This run uses the IHP SG13G2 PDK with a modified .lib file. The gates' delay, capacitance and power values were changed, so the results differ from those of the original IHP SG13G2. The other PDK files (.lef, .gds, wire RC) are unchanged.

File: config.mk
export PLATFORM = ihp-sg13g2
export DESIGN_NAME = writeback_queue
export DESIGN_NICKNAME = d
export VERILOG_FILES = /design/src/rtl/wb_pkg.sv /design/src/rtl/wb_fifo.sv /design/src/rtl/writeback_queue.sv
export SDC_FILE = /design/constraint.sdc
export NUM_CORES = 1
export LEC_CHECK = 0
export BUFFER_PORTS_ARGS = -buffer_cell sg13g2_buf_2
export CORE_ASPECT_RATIO = 1.5
export CORE_UTILIZATION = 50
export DETAILED_ROUTE_END_ITERATION = 8
export LIB_FILES = /design/modified/sg13g2_stdcell_typ_1p20V_25C.lib
export PLACE_DENSITY = 0.72
export SYNTH_ARGS = -nofsm -noshare
export SYNTH_HDL_FRONTEND = slang
export SYNTH_SLANG_ARGS = --single-unit
File: constraint.sdc
create_clock -name clk -period 4.3 [get_ports clk]
set_input_delay 0.215 -clock clk [delete_from_list [all_inputs] [get_ports clk]]
set_output_delay 0.215 -clock clk [all_outputs]
set_load 0.01 [all_outputs]
File: src/rtl/wb_pkg.sv
// Shared types and helpers for the writeback queue: default widths, the queued
// entry layout and a register one-hot helper.
package wb_pkg;

  localparam int unsigned WORD_WIDTH = 16;
  localparam int unsigned REG_ADDR_W = 3;
  localparam int unsigned NUM_REGS   = 2 ** REG_ADDR_W;

  typedef struct packed {
    logic [REG_ADDR_W-1:0] rd;
    logic [WORD_WIDTH-1:0] data;
  } wb_entry_t;

  function automatic logic [NUM_REGS-1:0] reg_onehot(input logic [REG_ADDR_W-1:0] rd);
    reg_onehot     = '0;
    reg_onehot[rd] = 1'b1;
  endfunction

endpackage

File: src/rtl/wb_fifo.sv
// In-order FIFO with two same-edge write ports (push0 lands before push1) and a
// single pop; every slot and its valid bit are exposed for hazard/forward logic.
module wb_fifo
  import wb_pkg::*;
#(
  parameter int unsigned DEPTH = 4,
  parameter type entry_t = wb_entry_t
) (
  input  logic                      clk,
  input  logic                      rst,
  input  logic                      push0,
  input  entry_t                    push0_entry,
  input  logic                      push1,
  input  entry_t                    push1_entry,
  input  logic                      pop,
  output logic [$clog2(DEPTH):0]    count,
  output logic [$clog2(DEPTH)-1:0]  head_ptr,
  output entry_t                    entries [DEPTH],
  output logic [DEPTH-1:0]          valid
);

  localparam int unsigned PTR_W = $clog2(DEPTH);
  localparam int unsigned CNT_W = PTR_W + 1;

  entry_t             mem [DEPTH];
  logic [PTR_W-1:0]   rd_ptr;
  logic [PTR_W-1:0]   wr_ptr;
  logic [PTR_W-1:0]   wr_ptr_next1;
  logic [CNT_W-1:0]   n_push;

  assign wr_ptr_next1 = wr_ptr + PTR_W'(1);
  assign n_push       = CNT_W'(push0) + CNT_W'(push1);

  always_ff @(posedge clk) begin
    if (rst) begin
      rd_ptr <= '0;
      wr_ptr <= '0;
      count  <= '0;
    end else begin
      wr_ptr <= wr_ptr + PTR_W'(n_push);
      if (pop) begin
        rd_ptr <= rd_ptr + PTR_W'(1);
      end
      count <= count + n_push - CNT_W'(pop);
    end
  end

  // Payload storage needs no reset; occupancy is tracked by count alone.
  always_ff @(posedge clk) begin
    if (!rst) begin
      if (push0) begin
        mem[wr_ptr] <= push0_entry;
      end
      if (push1) begin
        mem[wr_ptr_next1] <= push1_entry;
      end
    end
  end

  assign head_ptr = rd_ptr;
  assign entries  = mem;

  always_comb begin
    logic [PTR_W-1:0] off;
    off   = '0;
    valid = '0;
    for (int unsigned i = 0; i < DEPTH; i++) begin
      off      = PTR_W'(i) - rd_ptr;
      valid[i] = CNT_W'(off) < count;
    end
  end

endmodule

File: src/rtl/writeback_queue.sv
// Writeback stage: ALU/load handshakes, r0 filtering, in-order retire and the
// per-register pending mask. Define WB_FORWARD_EN to add the forwarding ports.
module writeback_queue #(
  parameter int unsigned WORD_WIDTH = wb_pkg::WORD_WIDTH,
  parameter int unsigned REG_ADDR_W = wb_pkg::REG_ADDR_W,
  parameter int unsigned DEPTH      = 4
) (
  input  logic                       clk,
  input  logic                       rst,
  input  logic                       alu_valid,
  output logic                       alu_ready,
  input  logic [REG_ADDR_W-1:0]      alu_rd,
  input  logic [WORD_WIDTH-1:0]      alu_data,
  input  logic                       mem_valid,
  output logic                       mem_ready,
  input  logic [REG_ADDR_W-1:0]      mem_rd,
  input  logic [WORD_WIDTH-1:0]      mem_data,
  output logic                       write_en,
  output logic [REG_ADDR_W-1:0]      wb_rd,
  output logic [WORD_WIDTH-1:0]      wb_data,
  output logic [2**REG_ADDR_W-1:0]   pending,
`ifdef WB_FORWARD_EN
  input  logic [REG_ADDR_W-1:0]      fwd_rs,
  input  logic [REG_ADDR_W-1:0]      fwd_rt,
  output logic                       fwd_rs_hit,
  output logic                       fwd_rt_hit,
  output logic [WORD_WIDTH-1:0]      fwd_rs_val,
  output logic [WORD_WIDTH-1:0]      fwd_rt_val,
`endif
  output logic                       empty
);

  import wb_pkg::*;

  localparam int unsigned PTR_W = $clog2(DEPTH);
  localparam int unsigned CNT_W = PTR_W + 1;

  typedef struct packed {
    logic [REG_ADDR_W-1:0] rd;
    logic [WORD_WIDTH-1:0] data;
  } entry_t;

  logic [CNT_W-1:0]  count;
  logic [PTR_W-1:0]  head_ptr;
  entry_t            entries [DEPTH];
  logic [DEPTH-1:0]  valid;
  entry_t            head;

  logic              mem_push;
  logic              alu_push;
  logic              push0;
  logic              push1;
  entry_t            push0_entry;
  entry_t            push1_entry;
  logic              pop;

  // Readiness looks only at the current count; the same-edge pop earns no credit.
  always_comb begin
    mem_ready = !rst && (count <= CNT_W'(DEPTH - 1));
    alu_ready = !rst && (count <= (mem_valid ? CNT_W'(DEPTH - 2) : CNT_W'(DEPTH - 1)));
  end

  assign mem_push = mem_valid && mem_ready && (mem_rd != '0);
  assign alu_push = alu_valid && alu_ready && (alu_rd != '0);

  // Pushes are packed onto port 0 first so a lone ALU result never leaves a gap.
  always_comb begin
    push0       = mem_push || alu_push;
    push1       = mem_push && alu_push;
    push0_entry = mem_push ? entry_t'{rd: mem_rd, data: mem_data}
                           : entry_t'{rd: alu_rd, data: alu_data};
    push1_entry = entry_t'{rd: alu_rd, data: alu_data};
  end

  assign pop = (count != '0);

  wb_fifo #(
    .DEPTH   (DEPTH),
    .entry_t (entry_t)
  ) u_fifo (
    .clk         (clk),
    .rst         (rst),
    .push0       (push0),
    .push0_entry (push0_entry),
    .push1       (push1),
    .push1_entry (push1_entry),
    .pop         (pop),
    .count       (count),
    .head_ptr    (head_ptr),
    .entries     (entries),
    .valid       (valid)
  );

  // Gating with rst keeps queued writes off the register file in the reset cycle.
  assign empty    = rst || (count == '0);
  assign write_en = !empty;
  assign head     = entries[head_ptr];
  assign wb_rd    = write_en ? head.rd   : '0;
  assign wb_data  = write_en ? head.data : '0;

  always_comb begin
    pending = '0;
    for (int unsigned i = 0; i < DEPTH; i++) begin
      if (valid[i]) begin
        pending[entries[i].rd] = 1'b1;
      end
    end
    pending[0] = 1'b0;
    if (rst) begin
      pending = '0;
    end
  end

`ifdef WB_FORWARD_EN
  // Walk oldest to youngest so the last match seen is the youngest writer.
  always_comb begin
    logic [PTR_W-1:0] idx;
    idx        = '0;
    fwd_rs_hit = 1'b0;
    fwd_rt_hit = 1'b0;
    fwd_rs_val = '0;
    fwd_rt_val = '0;
    for (int unsigned k = 0; k < DEPTH; k++) begin
      idx = head_ptr + PTR_W'(k);
      if (!rst && (CNT_W'(k) < count)) begin
        if ((fwd_rs != '0) && (entries[idx].rd == fwd_rs)) begin
          fwd_rs_hit = 1'b1;
          fwd_rs_val = entries[idx].data;
        end
        if ((fwd_rt != '0) && (entries[idx].rd == fwd_rt)) begin
          fwd_rt_hit = 1'b1;
          fwd_rt_val = entries[idx].data;
        end
      end
    end
  end
`endif

endmodule

File: ihp-sg13g2_excerpts/config.mk
# From ihp-sg13g2/config.mk (excerpt)
# The design's config.mk overrides what is set with ?=.
export DONT_USE_CELLS += \
sg13g2_lgcp_1 \
sg13g2_sighold \
sg13g2_slgcp_1 \
sg13g2_dfrbp_2
export CORE_MARGIN ?= 17.5
export PLACE_DENSITY ?= 0.65
export MIN_ROUTING_LAYER    ?= Metal2
export MAX_ROUTING_LAYER    ?= Metal5
File: ihp-sg13g2_excerpts/tech.lef
# From ihp-sg13g2/lef/sg13g2_tech.lef (excerpt)
LAYER Metal2
  TYPE ROUTING ;
  DIRECTION VERTICAL ;
  PITCH 0.48 ;
  WIDTH 0.20 ;
END Metal2
LAYER Metal3
  TYPE ROUTING ;
  DIRECTION HORIZONTAL ;
  PITCH 0.42 ;
  WIDTH 0.20 ;
END Metal3
LAYER Metal4
  TYPE ROUTING ;
  DIRECTION VERTICAL ;
  PITCH 0.48 ;
  WIDTH 0.20 ;
END Metal4
LAYER Metal5
  TYPE ROUTING ;
  DIRECTION HORIZONTAL ;
  PITCH 0.42 ;
  WIDTH 0.20 ;
END Metal5
# From ihp-sg13g2/lef/sg13g2_stdcell.lef (excerpt)
SITE CoreSite
  CLASS CORE ;
  SIZE 0.48 BY 3.78 ;
END CoreSite
File: ihp-sg13g2_excerpts/setRC.tcl
# From ihp-sg13g2/setRC.tcl (excerpt)
# Resistance in kohm and capacitance in pF, per um of wire. Final timing uses extracted values instead.
set_layer_rc -layer Metal2 -resistance 2.53519E-03 -capacitance 1.69121E-04
set_layer_rc -layer Metal3 -resistance 1.54329E-03 -capacitance 1.82832E-04
set_layer_rc -layer Metal4 -resistance 6.31424E-04 -capacitance 1.66454E-04
set_layer_rc -layer Metal5 -resistance 6.84051E-04 -capacitance 8.57431E-05
set_wire_rc -signal -resistance 2.07259E-03 -capacitance 1.73072E-04
set_wire_rc -clock -resistance 2.48603E-03 -capacitance 1.44812E-04
File: ihp-sg13g2_excerpts/modified/cells.lib
/* Modified .lib (not the original IHP SG13G2 values) */
/* Excerpt of the modified library that the flow read. It holds, for a selection of cell families,
   the type with the most instances after synthesis. It also covers part of the worst setup path
   after layout. Some of that path's arcs have their delay table, with only the index points near
   the path's slews and loads. Of an arc's conditions, only those that set its delay on the path are
   kept. The other tables are samples, cut to their first index points. Other cells, attributes and
   tables are omitted. */
/* /design/modified/sg13g2_stdcell_typ_1p20V_25C.lib (modified) */
library (sg13g2_stdcell_typ_1p20V_25C) {
  delay_model : table_lookup;
  capacitive_load_unit (1,pf);
  leakage_power_unit : "1pW";
  time_unit : "1ns";
  voltage_unit : "1V";
  nom_voltage : 1.2;
  power_lut_template (POWER_7x7ds1) {
    variable_1 : input_transition_time;
    variable_2 : total_output_net_capacitance;
  }
  lu_table_template (TIMING_DELAY_7x7ds1) {
    variable_1 : input_net_transition;
    variable_2 : total_output_net_capacitance;
  }
  power_lut_template (passive_POWER_7x1ds1) {
    variable_1 : input_transition_time;
  }
  cell (sg13g2_a22oi_1) {
    area : 10.8486;
    cell_leakage_power : 155.529;
    pin (Y) {
      direction : "output";
      function : "!((A1*A2)+(B1*B2))";
      max_capacitance : 0.3;
      timing () {
        related_pin : "A1";
        timing_sense : negative_unate;
        timing_type : combinational;
        cell_rise (TIMING_DELAY_7x7ds1) {
          index_1 ("0.0186, 0.0966");
          index_2 ("0.001, 0.0234");
          values ( \
            "0.0508308, 0.174417", \
            "0.0771063, 0.205725" \
          );
        }
      }
      internal_power () {
        related_pin : "B2";
        rise_power (POWER_7x7ds1) {
          index_1 ("0.0186, 0.0966, 0.174");
          index_2 ("0.001, 0.0234");
          values ( \
            "0.00509872, 0.00558018", \
            "0.00457695, 0.00513464", \
            "0.00468021, 0.0050964" \
          );
        }
      }
    }
    pin (A1) {
      direction : "input";
      capacitance : 0.0033519;
    }
    pin (A2) {
      direction : "input";
      capacitance : 0.00334335;
    }
    pin (B1) {
      direction : "input";
      capacitance : 0.0032809;
    }
    pin (B2) {
      direction : "input";
      capacitance : 0.00325662;
    }
  }
  cell (sg13g2_and2_1) {
    area : 9.072;
    cell_leakage_power : 257.331;
    pin (X) {
      direction : "output";
      function : "(A*B)";
      max_capacitance : 0.3;
      timing () {
        related_pin : "A";
        timing_sense : positive_unate;
        timing_type : combinational;
        cell_rise (TIMING_DELAY_7x7ds1) {
          index_1 ("0.0186, 0.0966");
          index_2 ("0.001, 0.0234, 0.039");
          values ( \
            "0.0629826, 0.128328, 0.169846", \
            "0.0935628, 0.159833, 0.201278" \
          );
        }
      }
    }
    pin (A) {
      direction : "input";
      capacitance : 0.00322905;
    }
    pin (B) {
      direction : "input";
      capacitance : 0.00322087;
    }
  }
  cell (sg13g2_buf_1) {
    area : 7.2576;
    cell_leakage_power : 138.999;
    pin (X) {
      direction : "output";
      function : "A";
      max_capacitance : 0.3;
      timing () {
        related_pin : "A";
        timing_sense : positive_unate;
        timing_type : combinational;
        cell_rise (TIMING_DELAY_7x7ds1) {
          index_1 ("0.3294, 0.6408, 1.263");
          index_2 ("0.0234, 0.039, 0.0648");
          values ( \
            "0.210812, 0.256033, 0.330509", \
            "0.258968, 0.303802, 0.378182", \
            "0.327779, 0.372531, 0.446318" \
          );
        }
      }
    }
    pin (A) {
      direction : "input";
      capacitance : 0.00224076;
    }
  }
  cell (sg13g2_dfrbpq_1) {
    area : 48.9888;
    cell_leakage_power : 484.99;
    pin (Q) {
      direction : "output";
      function : "IQ";
      max_capacitance : 0.3;
      timing () {
        related_pin : "CLK";
        timing_sense : non_unate;
        timing_type : rising_edge;
        cell_fall (TIMING_DELAY_7x7ds1) {
          index_1 ("0.0186, 0.0966, 0.174");
          index_2 ("0.001, 0.0234");
          values ( \
            "0.112628, 0.152656", \
            "0.140083, 0.180203", \
            "0.158539, 0.198638" \
          );
        }
      }
    }
    pin (CLK) {
      direction : "input";
      capacitance : 0.00332362;
      internal_power () {
        rise_power (passive_POWER_7x1ds1) {
          index_1 ("0.0186, 0.0966, 0.174");
          values ( \
            "0.0198842, 0.0191889, 0.0192364" \
          );
        }
      }
    }
    pin (D) {
      direction : "input";
      capacitance : 0.00170354;
    }
    pin (RESET_B) {
      direction : "input";
      capacitance : 0.00610399;
    }
    ff (IQ,IQN) {
      clear : "RESET_B'";
      clocked_on : "CLK";
      next_state : "D";
    }
  }
  cell (sg13g2_inv_1) {
    area : 5.4432;
    cell_leakage_power : 109.626;
    pin (Y) {
      direction : "output";
      function : "!(A)";
      max_capacitance : 0.3;
      timing () {
        related_pin : "A";
        timing_sense : negative_unate;
        timing_type : combinational;
        cell_rise (TIMING_DELAY_7x7ds1) {
          index_1 ("0.0186, 0.0966, 0.174");
          index_2 ("0.001, 0.0234, 0.039");
          values ( \
            "0.0168631, 0.0696155, 0.105072", \
            "0.0326634, 0.104451, 0.14132", \
            "0.0405566, 0.132045, 0.173214" \
          );
        }
      }
    }
    pin (A) {
      direction : "input";
      capacitance : 0.00295347;
    }
  }
  cell (sg13g2_mux2_1) {
    area : 18.144;
    cell_leakage_power : 253.729;
    pin (X) {
      direction : "output";
      function : "(!S*A0)+(S*A1)";
      max_capacitance : 0.3;
      timing () {
        related_pin : "S";
        timing_sense : negative_unate;
        timing_type : combinational;
        when : "(A0 * !A1)";
        cell_fall (TIMING_DELAY_7x7ds1) {
          index_1 ("0.174, 0.3294, 0.6408");
          index_2 ("0.001, 0.0234");
          values ( \
            "0.158478, 0.212505", \
            "0.183501, 0.237606", \
            "0.220102, 0.274226" \
          );
        }
      }
      internal_power () {
        related_pin : "S";
        rise_power (POWER_7x7ds1) {
          index_1 ("0.0186, 0.0966, 0.174");
          index_2 ("0.001, 0.0234, 0.039");
          values ( \
            "0.0120721, 0.0125783, 0.0126149", \
            "0.0119506, 0.0124312, 0.0125088", \
            "0.0119091, 0.0122955, 0.0123774" \
          );
        }
      }
    }
    pin (A0) {
      direction : "input";
      capacitance : 0.00314202;
    }
    pin (A1) {
      direction : "input";
      capacitance : 0.00325961;
    }
    pin (S) {
      direction : "input";
      capacitance : 0.00570685;
    }
  }
  cell (sg13g2_nand2_1) {
    area : 7.2576;
    cell_leakage_power : 125.931;
    pin (Y) {
      direction : "output";
      function : "!(A*B)";
      max_capacitance : 0.3;
    }
    pin (A) {
      direction : "input";
      capacitance : 0.0026262;
    }
    pin (B) {
      direction : "input";
      capacitance : 0.00271009;
    }
  }
  cell (sg13g2_nand4_1) {
    area : 10.8864;
    pin (Y) {
      direction : "output";
      function : "!(A*B*C*D)";
      max_capacitance : 0.3;
      timing () {
        related_pin : "B";
        timing_sense : negative_unate;
        timing_type : combinational;
        cell_fall (TIMING_DELAY_7x7ds1) {
          index_1 ("0.0966, 0.174");
          index_2 ("0.001, 0.0234, 0.039, 0.0648");
          values ( \
            "0.112641, 0.326221, 0.468824, 0.704455", \
            "0.134022, 0.36145, 0.505102, 0.740547" \
          );
        }
      }
    }
    pin (A) {
      direction : "input";
      capacitance : 0.00261264;
    }
    pin (B) {
      direction : "input";
      capacitance : 0.00273941;
    }
    pin (C) {
      direction : "input";
      capacitance : 0.00275645;
    }
    pin (D) {
      direction : "input";
      capacitance : 0.0027294;
    }
  }
  cell (sg13g2_nor2_1) {
    area : 7.2576;
    cell_leakage_power : 140.141;
    pin (Y) {
      direction : "output";
      function : "!(A+B)";
      max_capacitance : 0.3;
      timing () {
        related_pin : "A";
        timing_sense : negative_unate;
        timing_type : combinational;
        cell_fall (TIMING_DELAY_7x7ds1) {
          index_1 ("0.0966, 0.174");
          index_2 ("0.001, 0.0234");
          values ( \
            "0.0586378, 0.140502", \
            "0.0758247, 0.180855" \
          );
        }
      }
    }
    pin (A) {
      direction : "input";
      capacitance : 0.00361841;
    }
    pin (B) {
      direction : "input";
      capacitance : 0.00347368;
    }
  }
  cell (sg13g2_o21ai_1) {
    area : 9.072;
    cell_leakage_power : 144.37;
    pin (Y) {
      direction : "output";
      function : "!((A1+A2)*B1)";
      max_capacitance : 0.3;
      timing () {
        related_pin : "A1";
        timing_sense : negative_unate;
        timing_type : combinational;
        cell_rise (TIMING_DELAY_7x7ds1) {
          index_1 ("0.0186, 0.0966");
          index_2 ("0.001, 0.0234");
          values ( \
            "0.0775361, 0.259407", \
            "0.110604, 0.296997" \
          );
        }
      }
    }
    pin (A1) {
      direction : "input";
      capacitance : 0.00306811;
    }
    pin (A2) {
      direction : "input";
      capacitance : 0.00303995;
    }
    pin (B1) {
      direction : "input";
      capacitance : 0.00292076;
    }
  }
  cell (sg13g2_or3_1) {
    area : 12.7008;
    cell_leakage_power : 185.323;
    pin (X) {
      direction : "output";
      function : "(A+B+C)";
      max_capacitance : 0.3;
      timing () {
        related_pin : "A";
        timing_sense : positive_unate;
        timing_type : combinational;
        cell_rise (TIMING_DELAY_7x7ds1) {
          index_1 ("0.0186, 0.0966, 0.174");
          index_2 ("0.001, 0.0234, 0.039");
          values ( \
            "0.0497084, 0.101792, 0.135448", \
            "0.0811903, 0.133577, 0.167203", \
            "0.102594, 0.155822, 0.189418" \
          );
        }
      }
    }
    pin (A) {
      direction : "input";
      capacitance : 0.00329467;
    }
    pin (B) {
      direction : "input";
      capacitance : 0.00321009;
    }
    pin (C) {
      direction : "input";
      capacitance : 0.00305191;
    }
  }
  cell (sg13g2_tiehi) {
    area : 7.2576;
    cell_leakage_power : 104.519;
    pin (L_HI) {
      direction : "output";
      function : "1";
    }
  }
  cell (sg13g2_xnor2_1) {
    area : 14.5152;
    cell_leakage_power : 331.104;
    pin (Y) {
      direction : "output";
      function : "!(A^B)";
      max_capacitance : 0.3;
      timing () {
        related_pin : "A";
        timing_sense : non_unate;
        timing_type : combinational;
        cell_rise (TIMING_DELAY_7x7ds1) {
          index_1 ("0.0186, 0.0966");
          index_2 ("0.001, 0.0234, 0.039");
          values ( \
            "0.0571159, 0.195736, 0.290164", \
            "0.0860347, 0.229512, 0.324323" \
          );
        }
      }
    }
    pin (A) {
      direction : "input";
      capacitance : 0.00579044;
    }
    pin (B) {
      direction : "input";
      capacitance : 0.00524096;
    }
  }
}
The following results are with the modified .lib, not the original.
Word-level counts from Yosys, hierarchy flattened
Cells that the tools add are included.

cells by class
  shift-type cells = 0
  div/mod/pow operators = 0
  reduce and logical (&&, ||, !) cells = 21
  add/subtract/negate cells = 10
  muxes and demuxes = 29
  bitwise operators = 6
  magnitude comparators = 19
  eq/ne operators = 0
  multipliers = 0

operators by type and width
  cell                                                         number
  2-to-1 mux 76 bit                                            3
  bitwise mux 76 bit                                           2
  2-to-1 mux 19 bit                                            5
  demux 19 bit (select 2 bit)                                  2
  2-to-1 mux 8 bit                                             5
  binary-select mux 19 bit (select 2 bit)                      1
  OR 8 bit                                                     3
  less-than comparator 3 x 4 -> 1 bit (second input constant)  4
  2-to-1 mux 16 bit                                            1
  logical AND 1 bit                                            13
  demux 1 bit (select 3 bit)                                   4
  >= comparator 3 x 1 -> 1 bit (second input constant)         4
  less-than comparator 2 x 3 -> 1 bit                          4
  >= comparator 3 bit (second input constant)                  3
  inverter 2 -> 3 bit                                          3
  nonzero test 3 bit                                           3
  less-than comparator 3 x 1 -> 1 bit (second input constant)  2
  2-to-1 mux 1 bit                                             5
  adder 2 x 1 -> 2 bit (second input constant)                 2
  subtractor 1 x 2 -> 2 bit (first input constant)             2
  subtractor 2 bit (first input constant)                      2
  adder 3 bit                                                  1
  <= comparator 3 x 2 -> 1 bit                                 1
  <= comparator 3 x 2 -> 1 bit (second input constant)         1
  other kinds (7)                                              9

word-level totals
  bits in latches = 0
  register bits after elaboration = 83
  memory bits (writable) = 0
  memories kept = 0
  ROM bits = 0

Logic depth before layout (Yosys ltp)
  depth in word-level cells = 12
  gate-level depth with buffers = 11

Modules after synthesis
From an unflattened synthesis, not the netlist that was laid out.

second synthesis, totals
  cell total of the unflattened synthesis = 456
  area, all modules = 10,142.0 um^2

by module, submodules not included
  module           cells each  instances  area an instance (um^2)  seq. area each (um^2)
  wb_fifo          324         1          8,094.0                  4,066.1
  writeback_queue  132         1          2,048.0                  0.0

Worst setup path before layout
Ideal clock, no wire load.

  path kind = input to register
  start point = in rst
  end point = reg u_fifo.mem (netlist bit u_fifo.entries[39])
  data required time = 4.212 ns
  setup slack = 2.898 ns
  data arrival time = 1.314 ns
  stages = 8
  path through = nor2_2 -> nand4_1 -> buf_4 -> buf_8 -> o21ai_1 -> buf_1 -> mux2_1 -> mux2_1

between the ends
  word-level cells in the longest chain between the ends = 10
  elaborated cells between the ends (all ways) = 15

RTL lines
  what                             RTL line               RTL
  start: declaration               writeback_queue.sv:9   input logic rst,
  logical NOT 1 bit                --
  logical AND 1 bit                writeback_queue.sv:59  mem_ready = !rst && (count <= CNT_W'(DEPTH - 1));
  logical AND 1 bit (2 in series)  writeback_queue.sv:63  assign mem_push = mem_valid && mem_ready && (mem_rd != '0);
  2-to-1 mux 19 bit                writeback_queue.sv:70  push0_entry = mem_push ? entry_t'{rd: mem_rd, data: mem_data}
  bitwise mux 76 bit               wb_fifo.sv:52          mem[wr_ptr] <= push0_entry;
  2-to-1 mux 76 bit                wb_fifo.sv:51          if (push0) begin
  2-to-1 mux 76 bit                wb_fifo.sv:50          if (!rst) begin
  bitwise mux 76 bit               wb_fifo.sv:55          mem[wr_ptr_next1] <= push1_entry;
  2-to-1 mux 76 bit                wb_fifo.sv:54          if (push1) begin
  end signal: indexed assignment   wb_fifo.sv:52
  end signal: indexed assignment   wb_fifo.sv:55
  end: declaration                 wb_fifo.sv:25          entry_t mem [DEPTH];

Parallel ways exist; a longest one is shown, timed or not. The select of a mux whose other input is x is not followed.
A chain may end at the register's enable or synchronous reset.

Worst setup path in the final report
  start point = reg u_fifo.count[2]
  end point = reg u_fifo.mem (netlist bit u_fifo.entries[39])

between the ends
  word-level cells in the longest chain between the ends = 10
  elaborated cells between the ends (all ways) = 16

RTL lines
  what                             RTL line               RTL
  start: declaration               wb_fifo.sv:16          output logic [$clog2(DEPTH):0] count,
  start signal: assignment         wb_fifo.sv:44          count <= count + n_push - CNT_W'(pop);
  <= comparator 3 x 2 -> 1 bit     writeback_queue.sv:59
  logical AND 1 bit                writeback_queue.sv:59
  logical AND 1 bit (2 in series)  writeback_queue.sv:63
  2-to-1 mux 19 bit                writeback_queue.sv:70
  bitwise mux 76 bit               wb_fifo.sv:52
  2-to-1 mux 76 bit                wb_fifo.sv:51
  2-to-1 mux 76 bit                wb_fifo.sv:50
  bitwise mux 76 bit               wb_fifo.sv:55
  2-to-1 mux 76 bit *              wb_fifo.sv:54

Mark *: on every way between the ends. The rest lies on a longest branch, timed or not. The select of a mux whose other input is x is not followed.

The excerpt's cells in the synthesized netlist
instances and area
  cell                           number  area of all instances (um^2)
  dfrbpq_1                       83      4,066.1
  nand2_1                        65      471.7
  o21ai_1                        56      508.0
  a22oi_1                        55      596.7
  mux2_1                         48      870.9
  inv_1                          39      212.3
  and2_1                         25      226.8
  buf_1                          24      174.2
  nor2_1                         17      123.4
  xnor2_1                        5       72.6
  or3_1                          2       25.4
  nand4_1                        1       10.9
  tiehi                          1       7.3
  types not in the excerpt (18)  105     1,676.5
  total                          526     9,042.7

Cell delays on the worst setup path of the routed design
Extracted parasitics: loads include the wires, and delays are computed at the effective capacitance, not at the whole load.

start of the path
  path kind = register to register
  launch clock arrival = 0.3045 ns

arc by arc
  cell      timing arc  edges         wire delay to the input (ns)  input slew (ns)  fanout  output load (pF)  arc delay (ns)  output arrival (ns)
  dfrbpq_1  CLK -> Q    rise -> fall  0.0000                        0.0300           2       0.0122            0.1365          0.4410
  nor2_2    B -> Y      fall -> rise  0.0002                        0.0334           7       0.0281            0.1360          0.5772
  nand4_1   B -> Y      rise -> fall  0.0004                        0.1480           6       0.0339            0.4459          1.0234
  buf_1     A -> X      fall -> fall  0.0004                        0.4542           8       0.0502            0.2822          1.3060
  nor2_2    A -> Y      fall -> rise  0.0004                        0.1689           5       0.0282            0.1984          1.5048
  nor2_1    A -> Y      rise -> fall  0.0001                        0.1653           1       0.0044            0.0896          1.5946
  nor2_1    B -> Y      fall -> rise  0.0000                        0.0577           8       0.0523            0.4014          1.9960
  buf_1     A -> X      rise -> rise  0.0007                        0.4977           8       0.0612            0.3447          2.3414
  mux2_1    S -> X      rise -> fall  0.0024                        0.2647           1       0.0060            0.1851          2.5289

at the end point
  data arrival time = 2.5290 ns
  data required time = 4.5234 ns
  setup slack = 1.9945 ns

The following results are with the modified .lib, not the original.
==> summary.md <==
| Metric | Value |
|---|---|
| Status | `complete, but fails checks` |
| Failing checks | `max-fanout violations` |
| Post-synth cell types | `31` |
| Total I/O pin count | `73` |
| Pwr dens | `between 400 and 500 nW/µm²` |
| Cts-stage hold buffer count | `0` |
| Wl on Metal2 | `about 11000 µm` |
| GRT Residual Overflow | `0` |
| Gr usage total | `9.58%` |
| Cell-by-cell trace of the critical path | `nor2_2, nand4_1, buf_1, nor2_2, nor2_1, nor2_1, buf_1, mux2_1` |
| DPL Wire Length | `about 16000 µm` |
| Worst Max-Slew Pin Slew | `approximately 550 ps` |
| DR WL/cell | `28.3 µm` |
| Multi-input gate area | `around 4300 µm²` |
| Vias in the first global route | `4402` |
| Clock transition at path regs | `30 ps` |
| Fill count | `~900` |
| DIE HEIGHT | `between 150 and 200 µm` |
| Arrival @ worst endpoint | `2530 ps` |
| Ant. Diodes | `0` |
| Crit Path Category | `flop to flop` |
| # Taps | `0` |
| Fmax | `about 430 MHz` |
| Die width | `145 µm` |
| Worst-Skew Late Latency | `~310 ps` |
| Min cycle time layout | `roughly 2300 ps` |
| Syn Inst Count | `approximately 530` |
| Slew Viols, Final | `0` |
| Largest stage delay, worst path | `around 450 ps` |
| Seq/Total Area, Yosys | `~45%` |
| Worst Path Required | `between 4000 and 5000 ps` |
| Final hold violation count | `0` |
| Final WL | `between 15000 and 20000 µm` |
| Final period utilization | `between 50% and 60%` |
| CTS buffer count | `17` |
| Hold Path Class | `primary input to flop` |
| Placed inst area | `between 10000 and 15000 µm²` |
| CTS root buffer | `buf_8` |
| Post-DRT Antenna Nets | `0` |
| Nets@finish | `735` |
| Max-cap violation count | `0` |
| CTS resizes | `0` |
| DR WL Metal4 | `around 1300 µm` |
| Peak supply drop | `13300 µV` |
| Port Buf Inserts | `around 70` |
| Routed vias/inst | `around 6.3` |
| Syn avg cell area | `roughly 17 µm²` |
| Pleak | `between 700 and 800 nW` |
| Initial antenna violation count | `0` |
| Clock Tree Buf Depth | `2` |
| Pins over their fanout limit | `1` |
| Yosys warning count | `1` |
| Initial core utilization | `between 50% and 60%` |
| Fin area | `about 11000 µm²` |
| Row cnt | `43` |
| Critical path capture point type | `flop` |
| CTS sink count | `83` |
| RSZ-0062 raised after global routing | `false` |
| Slowest stage cell, crit path | `nand4_1` |
| GP Congestion | `between 0.5 and 0.6` |
| Die area | `28900 µm²` |
| Register area | `around 4000 µm²` |
| Setup_tns | `0 ps` |
| Synth Register Bits | `slightly above 80` |
| Fraction of layout cells with a size suffix above 1 | `between 10% and 20%` |
| Core Area | `17800 µm²` |
| Largest net degree at the start of global routing | `17` |
| Postcts setup bufs | `0` |
| Vias | `4433` |
| Metal3 WL | `about 7700 µm` |
| Starting DRT DRC Count | `approximately 350` |
| Area Growth Syn to Fin | `22.1%` |
| Netlist Area Pre-Place | `~9000 µm²` |
| Startpoint Class | `flop` |
| Max FO, Critical Path | `8` |
| Residual DRC | `0` |
| Global-route wire length before repair | `30900 µm` |
| DR pass1 iterations | `5` |
| Worst setup skew after layout | `between 9 and 10 ps` |
| CTS tree | `built` |
| Final setup violation count | `0` |
| Slew headroom | `78.0%` |
| # H-tree levels | `4` |
==> area by class of cell <==
class / instances / area share (%)
multi-input cells: 362 / 39.1
flip-flops and latches: 83 / 36.8
clock buffers: 30 / 8.49
repair buffers: 106 / 8.13
tie cells: 84 / 5.52
inverters: 39 / 1.92
==> critical path: cells and delay by family, from the launching register on <==
family                 cells  cell delay [ps]
flip-flops                 1              140
AND/OR/NAND/NOR            5             1280
multiplexers               1              190
buffers and inverters      2              620
==> synthesized netlist by cell type <==
| cell | count | share of area, % |
|---|---|---|
| mux2_1 | 48 | 9.6 |
| tielo | 1 | 0.080 |
| nor3_2 | 3 | 0.54 |
| nor2_1 | 17 | 1.4 |
| a221oi_1 | 1 | 0.16 |
| nand2_2 | 2 | 0.24 |
| tiehi | 1 | 0.080 |
| and2_1 | 25 | 2.5 |
| o21ai_1 | 56 | 5.6 |
| and4_1 | 2 | 0.32 |
| xnor2_1 | 5 | 0.80 |
| dfrbpq_1 | 83 | 45 |
| buf_2 | 7 | 0.70 |
| buf_1 | 24 | 1.9 |
| nand4_1 | 1 | 0.12 |
| a21o_1 | 2 | 0.28 |
| a21oi_1 | 10 | 1.0 |
| a22oi_1 | 55 | 6.6 |
| nor2_2 | 6 | 0.72 |
| inv_1 | 39 | 2.3 |
| nand2b_1 | 4 | 0.40 |
| nand2_1 | 65 | 5.2 |
| or2_1 | 1 | 0.10 |
| nor2b_1 | 14 | 1.4 |
| mux4_1 | 19 | 8.0 |
| nor3_1 | 10 | 1.0 |
| buf_4 | 2 | 0.32 |
| nor4_1 | 1 | 0.12 |
| or3_1 | 2 | 0.28 |
| nand3_1 | 13 | 1.3 |
| buf_8 | 7 | 1.8 |
==> power by group <==
part	total (mW)	internal (mW)	switching [mW]
registers	2.83	2.67	0.160
logic	0.614	0.385	0.229
clock network	1.39	1.12	0.275
total	4.83	4.17	0.664
==> layer usage <==
metal	up-vias	track usage, %	share of wire [%]
Metal2	2047	27.0	55
Metal5	-	0	0.085
Metal4	6	0.568	6.4
Metal3	188	12.8	39
Metal1	2192	-	-
==> cell usage in the layout, fill, tap and decap left out, drive strengths merged <==
master / Yosys / layout
nor4: 1 / 1
a22oi: 55 / 55
and4: 2 / 2
nand3: 13 / 13
a21oi: 10 / 10
dfrbpq: 83 / 83
mux2: 48 / 48
buf: 40 / 136
tielo: 1 / 1
nor2b: 14 / 14
inv: 39 / 39
or2: 1 / 1
a221oi: 1 / 1
mux4: 19 / 19
o21ai: 56 / 56
and2: 25 / 25
nor3: 13 / 13
xnor2: 5 / 5
nand2b: 4 / 4
nand2: 67 / 67
nand4: 1 / 1
or3: 2 / 2
tiehi: 1 / 83
nor2: 23 / 23
a21o: 2 / 2
==> per-stage QoR <==
step	setup slack, ps	hold slack, ps	std cells	utilization [%]	total power [mW]
2_1_floorplan	2900	218	608	-	3.30
3_3_place_gp	1990	228	674	56.8	3.42
3_5_place_dp	1850	235	674	56.8	3.45
4_1_cts	2000	77.2	704	62.1	4.84
5_1_grt	1770	89.4	704	62.1	4.95
6_report	1990	101	704	62.1	4.83
==> sequential cells by signal (all words and copies together) (netlist names) <==
register,flops
u_fifo.count,3
u_fifo.entries,76
u_fifo.head_ptr,2
u_fifo.wr_ptr,2
==> kinds of logic (layout without fill, tap and decap cells) <==
group           after synthesis  count (layout)  share of synthesized area (%)
xor+xnor                      5               5                          0.803
mux                          67              67                           17.6
simple gates                166             166                           15.7
other cells                   2              84                          0.161
flops                        83              83                           45.0
buf+inv                      79             175                           7.12
compound gates              124             124                           13.7
==> final timing paths <==
kind	startpoint	cells after the start	slack [ps]	endpoint
max	u_fifo.count[2]$_SDFF_PP0_	8	1990	u_fifo.entries[39]$_DFFE_PN_
min	alu_data[6]	3	100	u_fifo.entries[25]$_DFFE_PN_
max reg2reg	u_fifo.count[2]$_SDFF_PP0_	8	1990	u_fifo.entries[39]$_DFFE_PN_
min reg2reg	u_fifo.entries[64]$_DFFE_PN_	1	240	u_fifo.entries[64]$_DFFE_PN_
(Power assumes the default switching activity.)
